### config.mk
export PLATFORM = ihp-sg13g2
export DESIGN_NAME = dcache_responder
export DESIGN_NICKNAME = d
export VERILOG_FILES = /design/src/rtl/dcache_responder.sv
export SDC_FILE = /design/constraint.sdc
export NUM_CORES = 2
export LEC_CHECK = 0
export BUFFER_PORTS_ARGS = -buffer_cell sg13g2_buf_2
export CAP_MARGIN = 25
export CORE_MARGIN = 35
export CORE_UTILIZATION = 55
export CTS_BUF_LIST = sg13g2_buf_8
export CTS_CLUSTER_SIZE = 5
export DETAILED_ROUTE_END_ITERATION = 10
export PLACE_DENSITY = 0.75
export SLEW_MARGIN = 5
export SYNTH_ARGS = -nofsm -noshare
export SYNTH_HDL_FRONTEND = slang
export SYNTH_SLANG_ARGS = --single-unit
### constraint.sdc
create_clock -name clk -period 41.7 [get_ports clk]
set_input_delay 4.17 -clock clk [delete_from_list [all_inputs] [get_ports clk]]
set_output_delay 4.17 -clock clk [all_outputs]
set_load 0.01 [all_outputs]
### src/rtl/dcache_responder.sv
// dcache_responder: queued, fixed-latency responder for a simple data-cache port.
//
// Requests are pushed into a FIFO_DEPTH-entry queue. A three-state service FSM pops one
// request at a time, waits LATENCY cycles, performs the read or write against a
// 2**MEM_WORDS_LOG2-word backing store, and presents the result for one cycle.
//
// Ports:
//   clk, reset          clock; asynchronous active-high reset
//   req_addr_in         byte address (word index taken from bits [MEM_WORDS_LOG2+1:2])
//   req_data_in         write data
//   req_rw_in           0 = read, 1 = write
//   req_id_in           requester tag, echoed on the response
//   req_valid_in        request present; accepted when stall_out is low
//   resp_data_out       read data, or the written data for a write
//   resp_id_out         tag of the completing request
//   resp_ready_out      one-cycle response strobe
//   stall_out           queue full; requester must hold its request
module dcache_responder #(
    parameter int unsigned DATA_WIDTH     = 32,
    parameter int unsigned MEM_WORDS_LOG2 = 6,
    parameter int unsigned FIFO_DEPTH     = 4,
    parameter int unsigned LATENCY        = 3
) (
    input  logic                  clk,
    input  logic                  reset,
    input  logic [DATA_WIDTH-1:0] req_addr_in,
    input  logic [DATA_WIDTH-1:0] req_data_in,
    input  logic                  req_rw_in,
    input  logic [3:0]            req_id_in,
    input  logic                  req_valid_in,
    output logic [DATA_WIDTH-1:0] resp_data_out,
    output logic [3:0]            resp_id_out,
    output logic                  resp_ready_out,
    output logic                  stall_out
);

    localparam int unsigned PtrW     = (FIFO_DEPTH > 1) ? $clog2(FIFO_DEPTH) : 1;
    localparam int unsigned CountW   = PtrW + 1;
    localparam int unsigned CntW     = (LATENCY > 1) ? $clog2(LATENCY) : 1;
    localparam int unsigned MemWords = 2 ** MEM_WORDS_LOG2;

    localparam logic [CountW-1:0] CountFull = CountW'(FIFO_DEPTH);
    localparam logic [CntW-1:0]   CntLoad   = CntW'(LATENCY - 1);

    typedef enum logic [1:0] {StIdle, StBusy, StResp} state_e;

    // Only the word index matters; the byte offset and upper bits alias.
    logic [MEM_WORDS_LOG2-1:0] req_idx;
    logic                      unused_addr_bits;
    assign req_idx          = req_addr_in[MEM_WORDS_LOG2+1:2];
    assign unused_addr_bits = ^{req_addr_in[DATA_WIDTH-1:MEM_WORDS_LOG2+2], req_addr_in[1:0]};

    // Request queue storage (no reset needed: guarded by count_q).
    logic [MEM_WORDS_LOG2-1:0] fifo_idx_q  [FIFO_DEPTH];
    logic [DATA_WIDTH-1:0]     fifo_data_q [FIFO_DEPTH];
    logic                      fifo_rw_q   [FIFO_DEPTH];
    logic [3:0]                fifo_id_q   [FIFO_DEPTH];

    logic [PtrW-1:0]   wr_ptr_q, wr_ptr_d, rd_ptr_q, rd_ptr_d;
    logic [CountW-1:0] count_q, count_d;

    state_e                    state_q, state_d;
    logic [CntW-1:0]           cnt_q, cnt_d;
    logic [MEM_WORDS_LOG2-1:0] svc_idx_q, svc_idx_d;
    logic [DATA_WIDTH-1:0]     svc_data_q, svc_data_d;
    logic                      svc_rw_q, svc_rw_d;
    logic [3:0]                svc_id_q, svc_id_d;
    logic [DATA_WIDTH-1:0]     resp_data_q, resp_data_d;
    logic [3:0]                resp_id_q, resp_id_d;

    logic [DATA_WIDTH-1:0] mem_q [MemWords];
    logic                  mem_we;

    logic push, pop, fifo_empty;

    // Stall comes from the registered count only, so there is no path from req_valid_in.
    assign stall_out      = (count_q == CountFull);
    assign fifo_empty     = (count_q == '0);
    assign push           = req_valid_in && !stall_out;
    assign resp_ready_out = (state_q == StResp);
    assign resp_data_out  = resp_data_q;
    assign resp_id_out    = resp_id_q;

    always_comb begin
        state_d     = state_q;
        cnt_d       = cnt_q;
        svc_idx_d   = svc_idx_q;
        svc_data_d  = svc_data_q;
        svc_rw_d    = svc_rw_q;
        svc_id_d    = svc_id_q;
        resp_data_d = resp_data_q;
        resp_id_d   = resp_id_q;
        pop         = 1'b0;
        mem_we      = 1'b0;

        case (state_q)
            StIdle: begin
                if (!fifo_empty) begin
                    pop     = 1'b1;
                    state_d = StBusy;
                end
            end
            StBusy: begin
                if (cnt_q != '0) begin
                    cnt_d = cnt_q - 1'b1;
                end else begin
                    // Read sees the store before this edge's write (writes only come from
                    // the request in service, so there is never a conflict).
                    mem_we      = svc_rw_q;
                    resp_data_d = svc_rw_q ? svc_data_q : mem_q[svc_idx_q];
                    resp_id_d   = svc_id_q;
                    state_d     = StResp;
                end
            end
            StResp: begin
                if (!fifo_empty) begin
                    pop     = 1'b1;
                    state_d = StBusy;
                end else begin
                    state_d = StIdle;
                end
            end
            default: state_d = StIdle;
        endcase

        if (pop) begin
            svc_idx_d  = fifo_idx_q[rd_ptr_q];
            svc_data_d = fifo_data_q[rd_ptr_q];
            svc_rw_d   = fifo_rw_q[rd_ptr_q];
            svc_id_d   = fifo_id_q[rd_ptr_q];
            cnt_d      = CntLoad;
        end

        wr_ptr_d = push ? wr_ptr_q + 1'b1 : wr_ptr_q;
        rd_ptr_d = pop  ? rd_ptr_q + 1'b1 : rd_ptr_q;
        case ({push, pop})
            2'b10:   count_d = count_q + 1'b1;
            2'b01:   count_d = count_q - 1'b1;
            default: count_d = count_q;
        endcase
    end

    always_ff @(posedge clk) begin
        if (push) begin
            fifo_idx_q[wr_ptr_q]  <= req_idx;
            fifo_data_q[wr_ptr_q] <= req_data_in;
            fifo_rw_q[wr_ptr_q]   <= req_rw_in;
            fifo_id_q[wr_ptr_q]   <= req_id_in;
        end
    end

    always_ff @(posedge clk or posedge reset) begin
        if (reset) begin
            state_q     <= StIdle;
            cnt_q       <= '0;
            wr_ptr_q    <= '0;
            rd_ptr_q    <= '0;
            count_q     <= '0;
            svc_idx_q   <= '0;
            svc_data_q  <= '0;
            svc_rw_q    <= 1'b0;
            svc_id_q    <= '0;
            resp_data_q <= '0;
            resp_id_q   <= '0;
        end else begin
            state_q     <= state_d;
            cnt_q       <= cnt_d;
            wr_ptr_q    <= wr_ptr_d;
            rd_ptr_q    <= rd_ptr_d;
            count_q     <= count_d;
            svc_idx_q   <= svc_idx_d;
            svc_data_q  <= svc_data_d;
            svc_rw_q    <= svc_rw_d;
            svc_id_q    <= svc_id_d;
            resp_data_q <= resp_data_d;
            resp_id_q   <= resp_id_d;
        end
    end

    always_ff @(posedge clk or posedge reset) begin
        if (reset) begin
            for (int i = 0; i < MemWords; i++) begin
                mem_q[i] <= '0;
            end
        end else if (mem_we) begin
            mem_q[svc_idx_q] <= svc_data_q;
        end
    end

endmodule
Yosys cells after proc, flatten, opt, wreduce, memory -nomap -nowiden
Memories as Yosys holds them, arrays and structs flattened. A register that Yosys moved wholly into a read port is not among the register bits. Index checks and enable logic that the tools add are counted.

Bits in registers: 2095. Memory bits (writable): 172. Input bits: 72. Output and inout port bits: 38. Memories kept: 4.

$add $sub $neg: 5. $lt $le $gt $ge: 2. Equal/unequal tests: 7. Muxes and demuxes: 21. Bitwise logic cells: 2. Reduce and logical (&&, ||, !) cells: 13.

Memory list: fifo_data_q (words 4, width 32, read ports 1, clocked after memory_dff 1, wr ports 1, RTL line 55) `logic [DATA_WIDTH-1:0] fifo_data_q [FIFO_DEPTH];`; fifo_idx_q (words 4, width 6, read ports 1, clocked after memory_dff 1, wr ports 1, RTL line 54) `logic [MEM_WORDS_LOG2-1:0] fifo_idx_q [FIFO_DEPTH];`; fifo_id_q (words 4, width 4, read ports 1, clocked after memory_dff 1, wr ports 1, RTL line 57) `logic [3:0] fifo_id_q [FIFO_DEPTH];`; fifo_rw_q (words 4, width 1, read ports 1, clocked after memory_dff 1, wr ports 1, RTL line 56) `logic fifo_rw_q [FIFO_DEPTH];`.

Operators by type and width (number): $bwmux W2048 (1); $bmux W32 S6 (1); $demux W32 S6 (1); $mux W32 (4); $mux W2 (5); $reduce_bool A2 Y1 (4); $ge A7 B7 Y1 const B (1); $lt A7 B1 Y1 const B (1); $mux W1 (7); $not A6 Y7 (1); $pmux W2 S3 (1); $pmux W3 S2 (1); $reduce_and A2 Y1 (3); $add A2 B1 Y2 const B (2); $eq A2 B1 Y1 const B (2); $eq A2 B2 Y1 const B (2); $ne A2 B2 Y1 const B (2); $add A3 B1 Y3 const B (1); $eq A3 B3 Y1 const B (1); $logic_not A3 Y1 (1); $sub A3 B1 Y3 const B (1); $logic_and A1 B1 Y1 (2); $logic_not A2 Y1 (1); $reduce_or A2 Y1 (1); other kinds (3) (3).

Depth between registers and ports, before layout
Depth in word-level cells: 6. Gate-level depth with buffers: 11. Depth with buffers taken out: 6.

Worst setup path before layout
OpenSTA, ideal clock, no wires.

Path type: input -> register. From: in req_valid_in. To: mem fifo_data_q[1][0]. Library setup time: 118 ps. Arrival time: 4820 ps. Required time: 41582 ps. Path slack: 36762 ps. Stages: 7. Path buffers: 2. Path through: inv_1 -> nor2_2 -> nand2_1 -> or2_1 -> buf_8 -> buf_8 -> mux2_1.

Cells in the longest elaborated chain, start to end: 3.

RTL lines: start: declaration (RTL line 30) `input logic req_valid_in,`; $logic_and A1 B1 Y1 (RTL line 79) `assign push = req_valid_in && !stall_out;`; $mux W1 (RTL line 144) `if (push) begin`; $mux W1 (not written as such) (RTL line 146) `fifo_data_q[wr_ptr_q] <= req_data_in;`; end: declaration (RTL line 55).

Every way passes these cells.

==> impl_metrics.tcl <==
set metrics [dict create \
    drive_above_1_share_pct 9.13 \
    rsz0062_at_grt "no" \
    seq_area_frac_synth_pct 55.6 \
    drt-initial-drc-count 5055 \
    grt_max_degree 17 \
    cts_tree "built" \
    grt_overflow 0 \
    path_class "input pin to async pin" \
    status "finished, violations left" \
    nets 9111 \
    clk_pin_slew_ps 30 \
    hold_viol 0 \
    port-buffer-count 83 \
    die_h_um 678 \
    drv_fanout 1 \
    die-area_mm2 0.460 \
    required_ps 42060 \
    cts_resized 0 \
    syn_avg_cell_area_um2 26.3 \
    synth-seq-cells 2310 \
    vias 71700 \
    htreeDepth 7 \
    p_per_area_mw_per_mm2 34.4 \
    ys_warn_count 1 \
    syn_area_mm2 0.203 \
    worstPathArrival_ps 6980 \
    via_per_inst 7.89 \
    hold_depth 2 \
    cts_root_buffer "buf_8" \
    clock_latency_ps 560 \
    min_period_over_period_pct 15.9 \
    clockBufferDepth 4 \
    layout_min_cycle_time_ps 6620 \
    path_cells "buf_2, inv_1, buf_1, buf_1, buf_1, buf_1, buf_1, buf_1, buf_1, buf_1, buf_1, buf_1" \
    crit_path_start_kind "input pin" \
    end_kind "async pin" \
    grt_antenna_before_repair 1 \
    reg2reg_from "state_q[0]$_DFFE_PP0P_" \
    synth.distinct_cells 39 \
    ios 110 \
    syn_inst 7720 \
    wirelength_mm 461 \
    first_pass_iters 6 \
    worstMarginPinSlew_ps 1160 \
    min_to "resp_data_out[1]$_DFFE_PP0P_" \
    area_delta_synth_final_pct 4.56 \
    path_max_fanout 8 \
    ff2ff_path_depth 10 \
    grt_pass1_wl_mm 656 \
    hold_buffers 0 \
    maxCapViolCount 0 \
    cts_inserted_buffers 607 \
    postCtsSetupRepairBufs 0 \
    clock.fmax_mhz 151 \
    n_antenna_cell 0 \
    slew_headroom_pct 53.8 \
    fp.dieW_um 678 \
    violations "max-fanout violations" \
    grt_pass1_vias 74400 \
    cts_sinks 2310 \
    slew_viol_final 0 \
    taps 0 \
    finalSetupTns_ps 0 \
    gp_congestion 0.500 \
    wl_per_cell_um 50.8 \
    cp_slowest_stage_delay_ps 290 \
    ys.flop_type "dfrbpq_1" \
    coreArea_mm2 0.368 \
    crit_family "buffers and inverters" \
    worst-path-buf-inv 12 \
    hold_path.class "flop to flop" \
    rows 160 \
    antenna_left 0 \
    skew_ps 21.6 \
    leakage_nw 11300 \
    gr-usage-all-layers_pct 12.4 \
    cp_common_cell "buf_1" \
    slowest_stage "buf_1" \
    ir_drop_v 0.000718 \
    hp-start "resp_data_out[1]$_DFFE_PP0P_" \
    whs_ps 305 \
    drc 0 \
    place_hpwl_mm 340 \
    initial_core_util_pct 55.3 \
    r2r_setup_slack_ps 37730 \
    r2r_end "mem_q[1563]$_DFFE_PP0P_" \
    setup_viol 0 \
]
==> stage by stage <==
| stage | cells | total power [mW] | cell area [um2] | util (%) | setup WS, ps |
|---|---|---|---|---|---|
| final | 9087 | 7.31 | 213000 | 57.9 | 35080 |
| after floorplan | 7891 | 5.31 | 205000 | - | 1590 |
| after detailed placement | 8430 | 5.45 | 197000 | 53.6 | 34560 |
| after CTS | 9087 | 7.24 | 213000 | 57.9 | 35240 |
| after global placement | 8430 | 5.41 | 197000 | 53.6 | 34640 |
| after global routing | 9087 | 7.50 | 213000 | 57.9 | 35060 |
==> layer usage <==
layer / global-route usage, % / wire (um) / vias to the layer above
Metal1: - / - / 32900
Metal5: 0.176 / 2700 / -
Metal2: 28.2 / 218000 / 36100
Metal3: 21.3 / 218000 / 2600
Metal4: 0.479 / 22600 / 121
==> area by class of cell <==
class,count,area (um2)
Sequential cell,2310,113000
Fill cell,17100,155000
Inverter,17,102
Tie cell,172,1250
Timing Repair Buffer,1495,11000
Multi-Input combinational cell,4436,71700
Clock buffer,657,15500
==> logic make-up (layout without fill, tap and decap cells) <==
group           Yosys count  count (layout)  share of synthesized area (%)
mux                    2790            2790                           26.8
other cells               1             172                        0.00357
simple gates            589             589                           2.73
flops                  2310            2310                           55.6
buf+inv                 973            2169                           9.13
xor+xnor                  6               6                         0.0428
compound gates         1051            1051                           5.67
==> placed cells by master (no fill, tap or decap), types with 11 or more instances in the layout <==
cell	netlist	routed
a21o_1	52	52
a21oi_1	159	159
a221oi_1	211	211
a22oi_1	371	371
and2_1	42	42
and3_1	15	15
and4_1	41	41
buf_1	329	1412
buf_2	83	83
buf_8	250	657
dfrbpq_1	2310	2310
inv_1	14	14
mux2_1	2597	2597
mux4_1	193	193
nand2_1	78	78
nand2_2	34	34
nand2b_1	100	100
nand3_1	42	42
nand3b_1	13	13
nor2_1	101	101
nor2_2	50	50
nor2b_1	28	28
nor4_1	11	11
o21ai_1	258	258
or2_1	15	15
tiehi	1	172
==> how the worst max path moves through the flow <==
stage	start	end	slack, ps	cells after the start
2_1_floorplan	reset	cnt_q[0]$_DFFE_PP0P_	1590	1
3_3_place_gp	reset	mem_q[757]$_DFFE_PP0P_	34640	11
3_5_place_dp	reset	mem_q[1978]$_DFFE_PP0P_	34560	12
4_1_cts	reset	mem_q[1946]$_DFFE_PP0P_	35240	12
5_1_grt	reset	mem_q[1818]$_DFFE_PP0P_	35060	12
6_report	reset	mem_q[2010]$_DFFE_PP0P_	35080	12
==> worst min-delay path, delay by kind of cell (launching register included) <==
family | cells | cell delay (ps)
AOI/OAI and AO/OA | 1 | 50
DFF | 1 | 180
and+or+nand+nor | 1 | 40
==> report_power, final <==
group | switching, mW | internal, mW
clock network | 0.681 | 1.15
registers | 0.178 | 3.59
logic | 1.01 | 0.696
==> registers in the layout, summed over array words and instances (netlist names) <==
| signal | cells |
|---|---|
| fifo_id_q | 16 |
| svc_data_q | 32 |
| count_q | 3 |
| state_q | 2 |
| fifo_idx_q | 24 |
| mem_q | 2048 |
| fifo_rw_q | 4 |
| fifo_data_q | 128 |
| svc_rw_q | 1 |
| resp_data_out | 32 |
| rd_ptr_q | 2 |
| wr_ptr_q | 2 |
| svc_id_q | 4 |
| svc_idx_q | 6 |
| cnt_q | 2 |
| resp_id_out | 4 |
==> synth_stat cells, types with 2 or more instances <==
cell type	n	area (um2)
nand2_1	78	566
buf_4	127	1840
and2_1	42	381
and4_1	41	595
a21o_1	52	660
mux4_1	193	7350
o21ai_1	258	2340
buf_2	83	753
buf_8	250	5900
and3_1	15	191
nand4_1	4	43.5
inv_1	14	76.2
buf_1	329	2390
nand3_1	42	381
nor3_1	9	81.6
nand3b_1	13	165
inv_2	2	14.5
nor4_1	11	120
or2_1	15	136
buf_16	167	7580
nor2_1	101	733
nor2b_1	28	254
a22oi_1	371	4020
or4_1	2	29.0
xnor2_1	5	72.6
nor2_2	50	544
dfrbpq_1	2310	113000
mux2_1	2597	47100
a221oi_1	211	3060
nand2b_1	100	907
nand2_2	34	370
a21oi_1	159	1440
No activity file was read; power rests on OpenSTA's default activity.
